### src/rtl/param_sync_ram.sv
// Simple-dual-port synchronous RAM with selectable read latency, read-during-write
// policy and an optional post-reset zero-fill sweep.
module param_sync_ram #(
  parameter int DATA_W     = 4,
  parameter int ADDR_W     = 4,
  parameter int RD_LATENCY = 1,
  parameter int WR_FIRST   = 1,
  parameter int INIT_ZERO  = 1
) (
  input  logic              clk,
  input  logic              rst_n,
  input  logic              write,
  input  logic [ADDR_W-1:0] waddr,
  input  logic [DATA_W-1:0] datain,
  input  logic              read,
  input  logic [ADDR_W-1:0] raddr,
  output logic [DATA_W-1:0] dataout,
  output logic              rvalid,
  output logic              busy
);

  localparam int DEPTH = 1 << ADDR_W;

  typedef enum logic {S_CLEAR, S_READY} state_t;
  localparam state_t RESET_STATE = (INIT_ZERO != 0) ? S_CLEAR : S_READY;

  state_t            state;
  logic [ADDR_W-1:0] clr_cnt;

  logic [DATA_W-1:0] mem [DEPTH];

  logic              mem_we;
  logic [ADDR_W-1:0] mem_wa;
  logic [DATA_W-1:0] mem_wd;

  logic              rd_acc;
  logic              bypass;
  logic [DATA_W-1:0] rd_word;

  logic              s1_v;
  logic [DATA_W-1:0] s1_d;

  // busy is a direct decode of the sequencer state, so it doubles as the state probe.
  assign busy = (state == S_CLEAR);

  always_ff @(posedge clk or negedge rst_n) begin
    if (!rst_n) begin
      state   <= RESET_STATE;
      clr_cnt <= '0;
    end else if (state == S_CLEAR) begin
      clr_cnt <= clr_cnt + 1'b1;
      if (clr_cnt == '1) begin
        state <= S_READY;
      end
    end
  end

  // The clear sweep owns the write port; user writes are dropped while busy.
  always_comb begin
    mem_we = 1'b0;
    mem_wa = waddr;
    mem_wd = datain;
    if (state == S_CLEAR) begin
      mem_we = 1'b1;
      mem_wa = clr_cnt;
      mem_wd = '0;
    end else begin
      mem_we = write;
    end
  end

  always_ff @(posedge clk) begin
    if (mem_we) begin
      mem[mem_wa] <= mem_wd;
    end
  end

  assign rd_acc  = read && (state == S_READY);
  assign bypass  = (WR_FIRST != 0) && write && (waddr == raddr);
  assign rd_word = bypass ? datain : mem[raddr];

  // Idle slots carry zero data so dataout is 0 whenever rvalid is 0.
  always_ff @(posedge clk or negedge rst_n) begin
    if (!rst_n) begin
      s1_v <= 1'b0;
      s1_d <= '0;
    end else begin
      s1_v <= rd_acc;
      s1_d <= rd_acc ? rd_word : '0;
    end
  end

  generate
    if (RD_LATENCY == 2) begin : g_lat2
      logic              s2_v;
      logic [DATA_W-1:0] s2_d;

      always_ff @(posedge clk or negedge rst_n) begin
        if (!rst_n) begin
          s2_v <= 1'b0;
          s2_d <= '0;
        end else begin
          s2_v <= s1_v;
          s2_d <= s1_d;
        end
      end

      assign rvalid  = s2_v;
      assign dataout = s2_d;
    end else begin : g_lat1
      assign rvalid  = s1_v;
      assign dataout = s1_d;
    end
  endgenerate

endmodule

### config.mk
export PLATFORM = asap7
export DESIGN_NAME = param_sync_ram
export DESIGN_NICKNAME = d
export VERILOG_FILES = /design/src/rtl/param_sync_ram.sv
export SDC_FILE = /design/constraint.sdc
export NUM_CORES = 1
export LEC_CHECK = 0
export BUFFER_PORTS_ARGS = -buffer_cell BUFx2_ASAP7_75t_R
export CORE_MARGIN = 1
export CORE_UTILIZATION = 33
export CORNER = TC
export CTS_BUF_LIST = BUFx8_ASAP7_75t_R
export DETAILED_ROUTE_END_ITERATION = 10
export HOLD_SLACK_MARGIN = 12.0
export SLEW_MARGIN = 5
export SYNTH_ARGS = -nofsm -noshare
export SYNTH_HDL_FRONTEND = slang
export SYNTH_SLANG_ARGS = --single-unit
### constraint.sdc
# times in ps, capacitances in fF
create_clock -name clk -period 270 [get_ports clk]
set_clock_uncertainty 5 [all_clocks]
set_input_delay 27 -clock clk [delete_from_list [all_inputs] [get_ports clk]]
set_output_delay 27 -clock clk [all_outputs]
set_load 2 [all_outputs]
==> results of run 1 <==
## kinds of logic (layout without fill, tap and decap cells)
logic type / after synthesis / count (layout) / synth area share
flops: 74 / 74 / 0.397
compound gates: 137 / 137 / 0.272
buf+inv: 65 / 93 / 0.0929
other cells: 1 / 10 / 0.000774
xor+xnor: 7 / 7 / 0.0199
simple gates: 136 / 136 / 0.217
## metal layers
metal | vias up | part of all wire
M1 | 1471 | -
M2 | 2097 | 0.44
M5 | 0 | 0.018
M6 | 0 | 0
M3 | 135 | 0.49
M4 | 23 | 0.053
M7 | - | 0
## worst max-delay path, delay by kind of cell, from the launching register on
| family | cells | cell delay [ps] |
|---|---|---|
| DFF | 1 | 58 |
| AOI/OAI and AO/OA | 2 | 88 |
| buffers and inverters | 1 | 30 |
| and+or+nand+nor | 2 | 63 |
## path summary, 6_finish.rpt
path	cells after the start	end	from	slack (ps)
max in group asynchronous	4	clr_cnt[1]	rst_n	230
max reg2reg	5	mem[10][1]	state	8
min	4	dataout[0]	rst_n	14
max	5	mem[10][1]	state	8
min reg2reg	2	mem[9][0]	mem[9][0]	60
min in group clk	4	rvalid	read	17
## cell usage in the layout (no fill, tap or decap), types with 15 or more instances in the layout
cell	instances
OA21x2	56
OR3x1	15
BUFx2	33
AO21x1	29
DFFHQNx1	64
OA211x2	16
INVx1	37
AND2x2	24
NAND2x1	77
## report_power, final
part | internal [mW] | switching (mW) | leakage, nW
clock network | 0.129 | 0.108 | 2.52
registers | 0.420 | 0.0462 | 16.3
logic | 0.139 | 0.0943 | 28.4
## through the flow
stage                     std cells  total power, mW  worst slack (ps)   util  instance area (µm²)
after floorplan                 429            0.676              6.41      -                 56.9
after detailed placement        526            0.705              2.37  0.348                 58.7
after global routing            553            0.966              2.98  0.365                 61.6
after CTS                       553            0.941              4.61  0.365                 61.6
final                           553            0.937              8.39  0.365                 61.6
after global placement          526            0.703              7.23  0.348                 58.7
## state kept, by name (all words and copies together), names as in the netlist
name and count:
mem 64, clr_cnt 4, dataout 4, rvalid 1, state 1
## final cells by class
class | instances | area (µm²) | area share
well taps | 96 | 2.80 | 0.0454
repair buffers | 45 | 3.63 | 0.0589
clock buffers | 10 | 1.75 | 0.0284
multi-input cells | 280 | 28.8 | 0.467
inverters | 33 | 1.52 | 0.0246
clock inverters | 5 | 0.219 | 0.00355
flip-flops and latches | 74 | 22.5 | 0.364
tie cells | 10 | 0.437 | 0.00710
## what timing repair did
item,in CTS,in global routing
endpoints found under the hold margin,15,0
resized for setup,0,3
hold buffers,12,0
setup endpoints to repair,0,9
==> summary.txt, run 1 <==
Status
  • Status: completed

Die
  • FP Rows: 48
  • Die width: 15.1 µm
  • Initial Util: 0.335
  • Die height: ~15 µm
  • Core Box Area: 169 µm²
  • Total die area: roughly 230 µm²
  • # IOs: 22

Worst setup path
  • CP cell instances: BUFx6f > NOR2x1 > AO32x1 > NAND2x1 > AO21x1
  • Crit Path Max Fanout: 17
  • Critical-path top delay cell: AO32x1
  • Setup Crit Path Kind: reg2reg
  • Slowest stage delay, CP: 61 ps
  • Crit path DAT: 297 ps
  • CP Capture Type: flop
  • CP required: ~300 ps
  • CP Launch Type: flop

Routing
  • Vias/cell: 6.74
  • DR WL/cell: about 2.0 µm
  • Wl on M2: 473 µm
  • Iteration-0 DRC Markers: slightly below 100
  • # DRC: 0
  • Pre-antenna DRT Iters: 3
  • DR vias: around 3700
  • WL final: roughly 1100 µm
  • DR WL M3: between 500 and 600 µm
  • Post-DRT Antenna Nets: 0
  • Wire length on M4: between 50 and 60 µm

Timing
  • Period utilization: 0.969
  • Final Hold Fails: 0
  • Final slew viol count: 0
  • Setup_tns: 0 ps
  • WHS: between 10 and 15 ps
  • Relative slew slack: 0.639
  • Worst Tran Pin Value: between 100 and 150 ps
  • Final setup violation count: 0
  • Fmax achieved: ~3800 MHz
  • RSZ-0062 raised after global routing: false
  • Fin crit period: 262 ps

Global route
  • Largest net degree at the start of global routing: 18
  • M4 Use GR: 0.0216
  • Gr usage total: 0.0600
  • Grt M2 use: 0.143
  • Vias in the first global route: between 3000 and 4000
  • GR M3 Demand/Resource: 0.115
  • Busiest grt layer: M2
  • Gr ovfl total: 0
  • First-pass GRT wire length: between 1500 and 2000 µm

Synth
  • Post-Syn Area: 56.5 µm²
  • Post-synth top area share: 0.330
  • Dominant synthesized flop cell: DFFHQNx1
  • Top post-synthesis cells by area: DFFHQNx1, NAND2x1, OA21x2, DFFASRHQNx1, AO21x1
  • Sequential-to-total area share from yosys stat: 0.397
  • Post-synth top cells: NAND2x1, DFFHQNx1, OA21x2
  • Yosys reg bits: between 70 and 80
  • Mean post-synth cell area: roughly 0.13 µm²
  • Most frequent cell after synthesis: NAND2x1
  • Syn Inst Count: 420
  • Yosys cell types: 35
  • Synth warn: 1
  • Post-synth ARST share: 0.135
  • Post-synth top area cell: DFFHQNx1

Clock tree
  • Max Buffers Root-to-Sink: 2
  • Htree depth: 3
  • CTS tree: done
  • Sink Count: 74
  • Clock Latency Late Sink: 53 ps
  • Root Buffer: BUFx8
  • Cts bufs inserted: 9
  • CTS clock-pin slew for the worst setup and hold paths: 15 ps
  • Postcts setup bufs: 0

Layout
  • Fraction of layout cells with a size suffix above 1: 0.381
  • P&R area growth vs syn: 9.03%
  • Antenna fix cells: 0
  • Filler Cell Count: around 800
  • Final #Nets: 469

Place
  • Hpwl dp: 796 µm
  • Routability cong.: just under 0.6
  • Port buffer count: 21

Pwr
  • Peak VDD IR: a little under 4 mV
  • Pwr Density: between 15000 and 20000 nW/µm²
  • Leak pwr: approximately 47 nW

Hold path
  • Worst hold path class: in2async

Job
  • Max-cap violations: 0
Power figures use the tool's default switching activity.
==> run 2: changes to the inputs <==
--- a/config.mk
+++ b/config.mk
@@ -5,6 +5,7 @@
 export SDC_FILE = /design/constraint.sdc
 export NUM_CORES = 1
 export LEC_CHECK = 0
+export ABC_AREA = 1
 export BUFFER_PORTS_ARGS = -buffer_cell BUFx2_ASAP7_75t_R
 export CORE_MARGIN = 1
 export CORE_UTILIZATION = 33
==> run 2 against run 1 <==
  * The run now ends with setup timing unresolved
  * Die area rose by 7.3%
  * Combinational power rose by 7%
  * Core utilization rose by 2.7 points
  * First-iteration DRC count fell by 21%
  * Maximum frequency fell by 4.6%
  * Cell count rose by 18%
  * Flip-flop and latch count did not move
  * Synthesized cell count rose by 13%
  * Global-route usage rose by 0.43 points
  * Hold slack improved by 3.5 ps
  * Sequential power fell by 8.1%
  * Critical path type unchanged
  * Largest power group unchanged
  * Highest routed layer unchanged
==> summary.txt, run 2 <==
Layout
  • Antenna fix cells: 0
  • Post-route cell area: a little over 70 µm²
  • Fraction of layout cells with a size suffix above 1: 0.255
  • Utilization after layout: 0.392
  • Max FFs per register: between 60 and 70
  • Final #Nets: approximately 560
  • Largest reg by FF count: mem
  • Non-Filler Instances: 650
  • Commonest cells after routing, fill and taps aside: OAI21x1, INVx1, DFFHQNx1
  • Commonest non-fill, non-tap cell in the layout: OAI21x1
  • P&R area growth vs syn: 17.1%

Worst setup path
  • Crit path DAT: around 310 ps
  • Setup Crit Path Kind: reg2reg
  • R2R Path Start: state
  • Crit Path Max Fanout: 9
  • CP required: between 300 and 400 ps
  • Reg2Reg Depth: 8
  • CP Capture Type: flop
  • Slowest stage delay, CP: around 65 ps
  • Worst r2r dst: mem[7][2]
  • Most Frequent Cell on Critical Path: NOR2x2
  • CP Launch Type: flop
  • Critical-path top delay cell: DFFASRHQNx1
  • CP cell instances: BUFx6f > INVx8 > NOR2x2 > AOI21x1 > NOR2x2 > BUFx3 > AO21x1 > OAI21x1
  • R2R Setup Slk: -4 ps

Synth
  • Post-synth top area cell: DFFHQNx1
  • Top post-synthesis cells by area: DFFHQNx1, OAI21x1, AOI21x1, NAND2x1, DFFASRHQNx1
  • Syn Inst Count: between 400 and 500
  • Post-synth ARST share: 0.135
  • Post-synth top cells: OAI21x1, INVx1, NAND2x1
  • Mean post-synth cell area: between 0.1 and 0.15 µm²
  • Dominant synthesized flop cell: DFFHQNx1
  • Post-Syn Area: ~61 µm²
  • Sequential-to-total area share from yosys stat: 0.366
  • Yosys reg bits: between 70 and 80
  • Yosys cell types: 27
  • Most frequent cell after synthesis: OAI21x1
  • Post-synth top area share: 0.305
  • Synth warn: 1

Global route
  • Gr usage total: 0.0642
  • Gr ovfl total: 0
  • Largest net degree at the start of global routing: 33
  • First-pass GRT wire length: 1950 µm
  • Vias in the first global route: slightly below 4000

Die
  • Core Box Area: 183 µm²
  • Die width: between 15 and 20 µm
  • Die height: between 15 and 20 µm
  • FP Rows: 50
  • Total die area: 244 µm²
  • # IOs: 22
  • Initial Util: 0.335

Timing
  • Final slew viol count: 0
  • RSZ-0062 raised after global routing: true
  • Fmax achieved: approximately 3600 MHz
  • Fin crit period: ~270 ps
  • Final Hold Fails: 0
  • Period utilization: 1.02
  • WHS: ~18 ps
  • Relative slew slack: 0.793
  • Worst Tran Pin Value: roughly 66 ps
  • Worst setup margin: -4.21 ps
  • Final setup violation count: 15

Clock tree
  • CTS tree: done
  • Sink Count: 74
  • Htree depth: 3
  • Root Buffer: BUFx8
  • Max Buffers Root-to-Sink: 2
  • Cts bufs inserted: 9
  • Clock Latency Late Sink: 54 ps
  • CTS clock-pin slew for the worst setup and hold paths: between 15 and 20 ps

Place
  • Placed Instances: 613
  • Hpwl dp: between 900 and 1000 µm
  • Routability cong.: approximately 0.56
  • DP Worst Slack: -9.66 ps
  • Dpl cell area: just under 70 µm²
  • Port buffer count: 21

Status
  • Failing checks: setup timing
  • Status: finished, violations left

Routing
  • DR vias: 4112
  • Pre-antenna DRT Iters: 2
  • WL final: 1200 µm
  • DR WL/cell: 1.85 µm
  • Vias/cell: around 6.3
  • Post-DRT Antenna Nets: 0
  • # DRC: 0
  • Iteration-0 DRC Markers: between 70 and 80

Pwr
  • Pwr Density: ~13000 nW/µm²
  • Leak pwr: between 50 and 60 nW
  • Peak VDD IR: 2.87 mV

Hold path
  • Worst hold path class: in2reg
  • Sink of the worst hold path: dataout[0]
  • Hold wc startpoint: raddr[2]
  • Hold Path Cell Cnt: 4

Job
  • Max-cap violations: 0
-- run 2: changes by cell type in the layout (fill, tap and decap cells not counted), sizes merged, moves of 6 or more --
cell    delta
OA21      -48
INV       +43
OAI21    +109
AOI221     -8
AND2      -16
AOI22      -7
AO21      -11
BUF       +24
NOR2       +7
AND3       -6
AOI21     +47
OR3       -15
OA211     -16
-- run 2: stage by stage --
| step | power [mW] | TNS (ps) |
|---|---|---|
| after floorplan | 0.646 | -932 |
| after global placement | 0.680 | -52.4 |
| after detailed placement | 0.684 | -184 |
| after CTS | 0.936 | -44.9 |
| after global routing | 0.967 | -335 |
| final | 0.932 | -19.6 |
-- run 2: repair_timing --
item / in CTS / in global routing
hold buffers: 14 / 0
endpoints found under the hold margin: 15 / 0
setup buffers: 1 / 6
resized for setup: 1 / 13
pin swaps: 4 / 9
setup endpoints to repair: 44 / 60
-- run 2: worst max path at each step --
stage                     startpoint         end  slack, ps  cells after the start
after floorplan                state  mem[13][3]        -25                      9
after global placement         state   mem[7][3]         -6                      8
after detailed placement       state   mem[7][3]        -10                      8
after CTS                      state   mem[8][2]         -5                      8
after global routing           state  mem[14][1]        -10                      9
final                          state   mem[7][2]         -4                      8
-- run 2: cells by family after synthesis --
family / Yosys count / share of synthesized area
compound gates: 194 / 0.357
simple gates: 102 / 0.163
buf+inv: 95 / 0.0861
flops: 74 / 0.366
xor+xnor: 10 / 0.0262
other cells: 1 / 0.000714
-- run 2: layout make-up --
class	count	area, µm²
Clock buffer	10	1.75
Clock inverter	6	0.408
Fill cell	880	111
Inverter	75	3.60
Multi-Input combinational cell	306	33.8
Sequential cell	74	22.5
Tap cell	100	2.92
Tie cell	10	0.437
Timing Repair Buffer	69	6.37
-- run 2: layer usage --
layer,vias to the layer above,GRT usage,routed length (µm)
M7,-,0,0
M6,0,0,0
M5,0,0.0219,34
M4,33,0.0153,62
M3,134,0.133,620
M2,2283,0.142,487
M1,1662,-,-
-- run 2: critical path, delay by kind of cell (launching register included) --
kind	cells	cell delay (ps)
AND/OR/NAND/NOR	2	48
buffers and inverters	3	75
flip-flops	1	65
AO/OA/AOI/OAI	3	64
-- run 2: where the power goes --
group	switching [mW]	leakage [nW]	internal [mW]
clock network	0.121	2.80	0.133
logic	0.152	37.5	0.0981
registers	0.0288	16.2	0.400
==> run 3: changes to the inputs <==
--- a/config.mk
+++ b/config.mk
@@ -12,7 +12,9 @@
 export CORNER = TC
 export CTS_BUF_LIST = BUFx8_ASAP7_75t_R
 export DETAILED_ROUTE_END_ITERATION = 10
+export GPL_TIMING_DRIVEN = 0
 export HOLD_SLACK_MARGIN = 12.0
+export PLACE_DENSITY = 0.48
 export SLEW_MARGIN = 5
 export SYNTH_ARGS = -nofsm -noshare
 export SYNTH_HDL_FRONTEND = slang
==> run 3 against run 2 <==
  * The flow still finishes with violations (setup timing)
  * Global-route usage increased by 1.2 points
  * First-iteration DRC count decreased by 49%
  * Non-clock buffer count increased by 25
  * Largest cell class unchanged
  * Highest routed layer unchanged
==> summary.txt, run 3 (same netlist as run 2, synthesis figures left out) <==
Place
  • Hpwl dp: roughly 1000 µm
  • Port buffer count: 19
  • Routability cong.: roughly 0.55
  • Placed Instances: between 600 and 700

Worst setup path
  • Reg2Reg Depth: 9
  • Crit Path Max Fanout: 7
  • Crit path DAT: approximately 320 ps
  • CP required: 304 ps
  • CP Capture Type: flop
  • Setup Crit Path Kind: reg2reg
  • CP Launch Type: flop

Global route
  • Vias in the first global route: ~4000
  • Grt M2 use: 0.181
  • Gr ovfl total: 0
  • Largest net degree at the start of global routing: 12
  • First-pass GRT wire length: about 2300 µm
  • Busiest grt layer: M2
  • Gr usage total: 0.0760
  • GR M3 Demand/Resource: 0.152
  • M4 Use GR: 0.0142

Timing
  • Worst setup margin: -13.8 ps
  • Final setup violation count: 56
  • Relative slew slack: 0.654
  • Fmax achieved: between 3000 and 4000 MHz
  • Fin crit period: ~280 ps
  • Final Hold Fails: 0
  • WHS: roughly 14 ps
  • Period utilization: 1.05
  • Final slew viol count: 0
  • Worst Tran Pin Value: 111 ps
  • RSZ-0062 raised after global routing: true

Layout
  • Filler Cell Count: 943
  • Fraction of layout cells with a size suffix above 1: 0.294
  • Non-Filler Instances: 675
  • Commonest cells after routing, fill and taps aside: OAI21x1, INVx1, DFFHQNx1
  • Commonest non-fill, non-tap cell in the layout: OAI21x1
  • P&R area growth vs syn: 21.6%
  • Final #Nets: 586
  • Max FFs per register: 64
  • Antenna fix cells: 0
  • Largest reg by FF count: mem

Hold path
  • Hold Path Cell Cnt: 3
  • Worst hold path class: in2reg

Routing
  • Pre-antenna DRT Iters: 4
  • WL final: about 1400 µm
  • Iteration-0 DRC Markers: 40
  • Vias/cell: around 6.3
  • DR WL/cell: roughly 2.1 µm
  • Post-DRT Antenna Nets: 0
  • # DRC: 0
  • DR vias: 4271

Die
  • Die height: around 16 µm
  • Die width: 15.6 µm
  • # IOs: 22
  • Core Box Area: between 150 and 200 µm²
  • Initial Util: 0.335
  • Total die area: roughly 240 µm²
  • FP Rows: 50

Job
  • Max-cap violations: 0

Clock tree
  • Sink Count: 74
  • Clock Latency Late Sink: 54 ps
  • CTS clock-pin slew for the worst setup and hold paths: 16 ps
  • Root Buffer: BUFx8
  • CTS tree: done
  • Htree depth: 3
  • Cts bufs inserted: 9
  • Max Buffers Root-to-Sink: 2

Pwr
  • Pwr Density: ~13000 nW/µm²
  • Leak pwr: slightly above 60 nW
  • Peak VDD IR: approximately 2.7 mV

Status
  • Failing checks: setup timing
  • Status: finished, violations left
[run 3: cell types whose count changed in the layout (fill, tap and decap cells not counted), sizes merged]
| cell | before | now |
|---|---|---|
| BUF | 79 | 104 |
[run 3: critical path: stages, from the launching register on]
cell and delay, ps:
DFFASRHQNx1 65, BUFx12 35, INVx8 10, NOR2x2 10, AOI21x1 26, BUFx3 26, NOR2x2 23, BUFx6f 30
AO21x1 25, OAI21x1 9
[run 3: report_power, final]
part / total [mW] / internal (mW) / switching (mW)
Sequential: 0.429 / 0.400 / 0.0294
Combinational: 0.257 / 0.100 / 0.157
Clock: 0.253 / 0.131 / 0.122
Total: 0.939 / 0.631 / 0.308
[run 3: cell type report]
| type | instances | area, µm² | share of cell area |
|---|---|---|---|
| plain buffers | 20 | 1.90 | 0.0254 |
| clock buffers | 10 | 1.75 | 0.0235 |
| clock inverters | 6 | 0.335 | 0.00450 |
| inverters | 75 | 3.65 | 0.0489 |
| multi-input cells | 306 | 34.3 | 0.460 |
| flip-flops and latches | 74 | 22.5 | 0.301 |
| well taps | 100 | 2.92 | 0.0391 |
| tie cells | 10 | 0.437 | 0.00587 |
| repair buffers | 74 | 6.79 | 0.0912 |
[run 3: timing repair]
| item | in CTS | in global routing |
|---|---|---|
| setup buffers | 26 | 9 |
| pin swaps | 30 | 14 |
| gates cloned | 2 | 1 |
| endpoints found under the setup margin | 64 | 64 |
| hold buffers | 17 | 0 |
| resized for setup | 35 | 10 |
| endpoints found under the hold margin | 15 | 0 |
[run 3: worst paths after layout]
| check | end | start | slack, ps |
|---|---|---|---|
| hold reg to reg | mem[8][1] | mem[8][1] | 56 |
| max in group asynchronous | dataout[2] | rst_n | 216 |
| min in group asynchronous | state | rst_n | 29 |
| hold / removal | rvalid | read | 14 |
| setup reg to reg | mem[15][2] | state | -14 |
| setup / recovery | mem[15][2] | state | -14 |
[run 3: stage by stage]
| stage | worst slack [ps] | power (mW) | area [µm²] | setup TNS, ps | utilization |
|---|---|---|---|---|---|
| finish | -13.8 | 0.939 | 74.5 | -502 | 0.407 |
| global route | -26.1 | 0.975 | 74.5 | -1244 | 0.407 |
| CTS | -13.4 | 0.943 | 73.2 | -504 | 0.400 |
| detailed placement | -37.5 | 0.682 | 66.0 | -1793 | 0.361 |
| global placement | -38.0 | 0.679 | 66.0 | -1791 | 0.361 |
| floorplan | -25.1 | 0.646 | 61.7 | -932 | - |
[run 3: metal layers]
metal | routed length (µm) | vias to the layer above
M4 | 70 | 14
M7 | 0 | -
M5 | 25 | 0
M1 | - | 1712
M3 | 703 | 137
M2 | 637 | 2408
M6 | 0 | 0
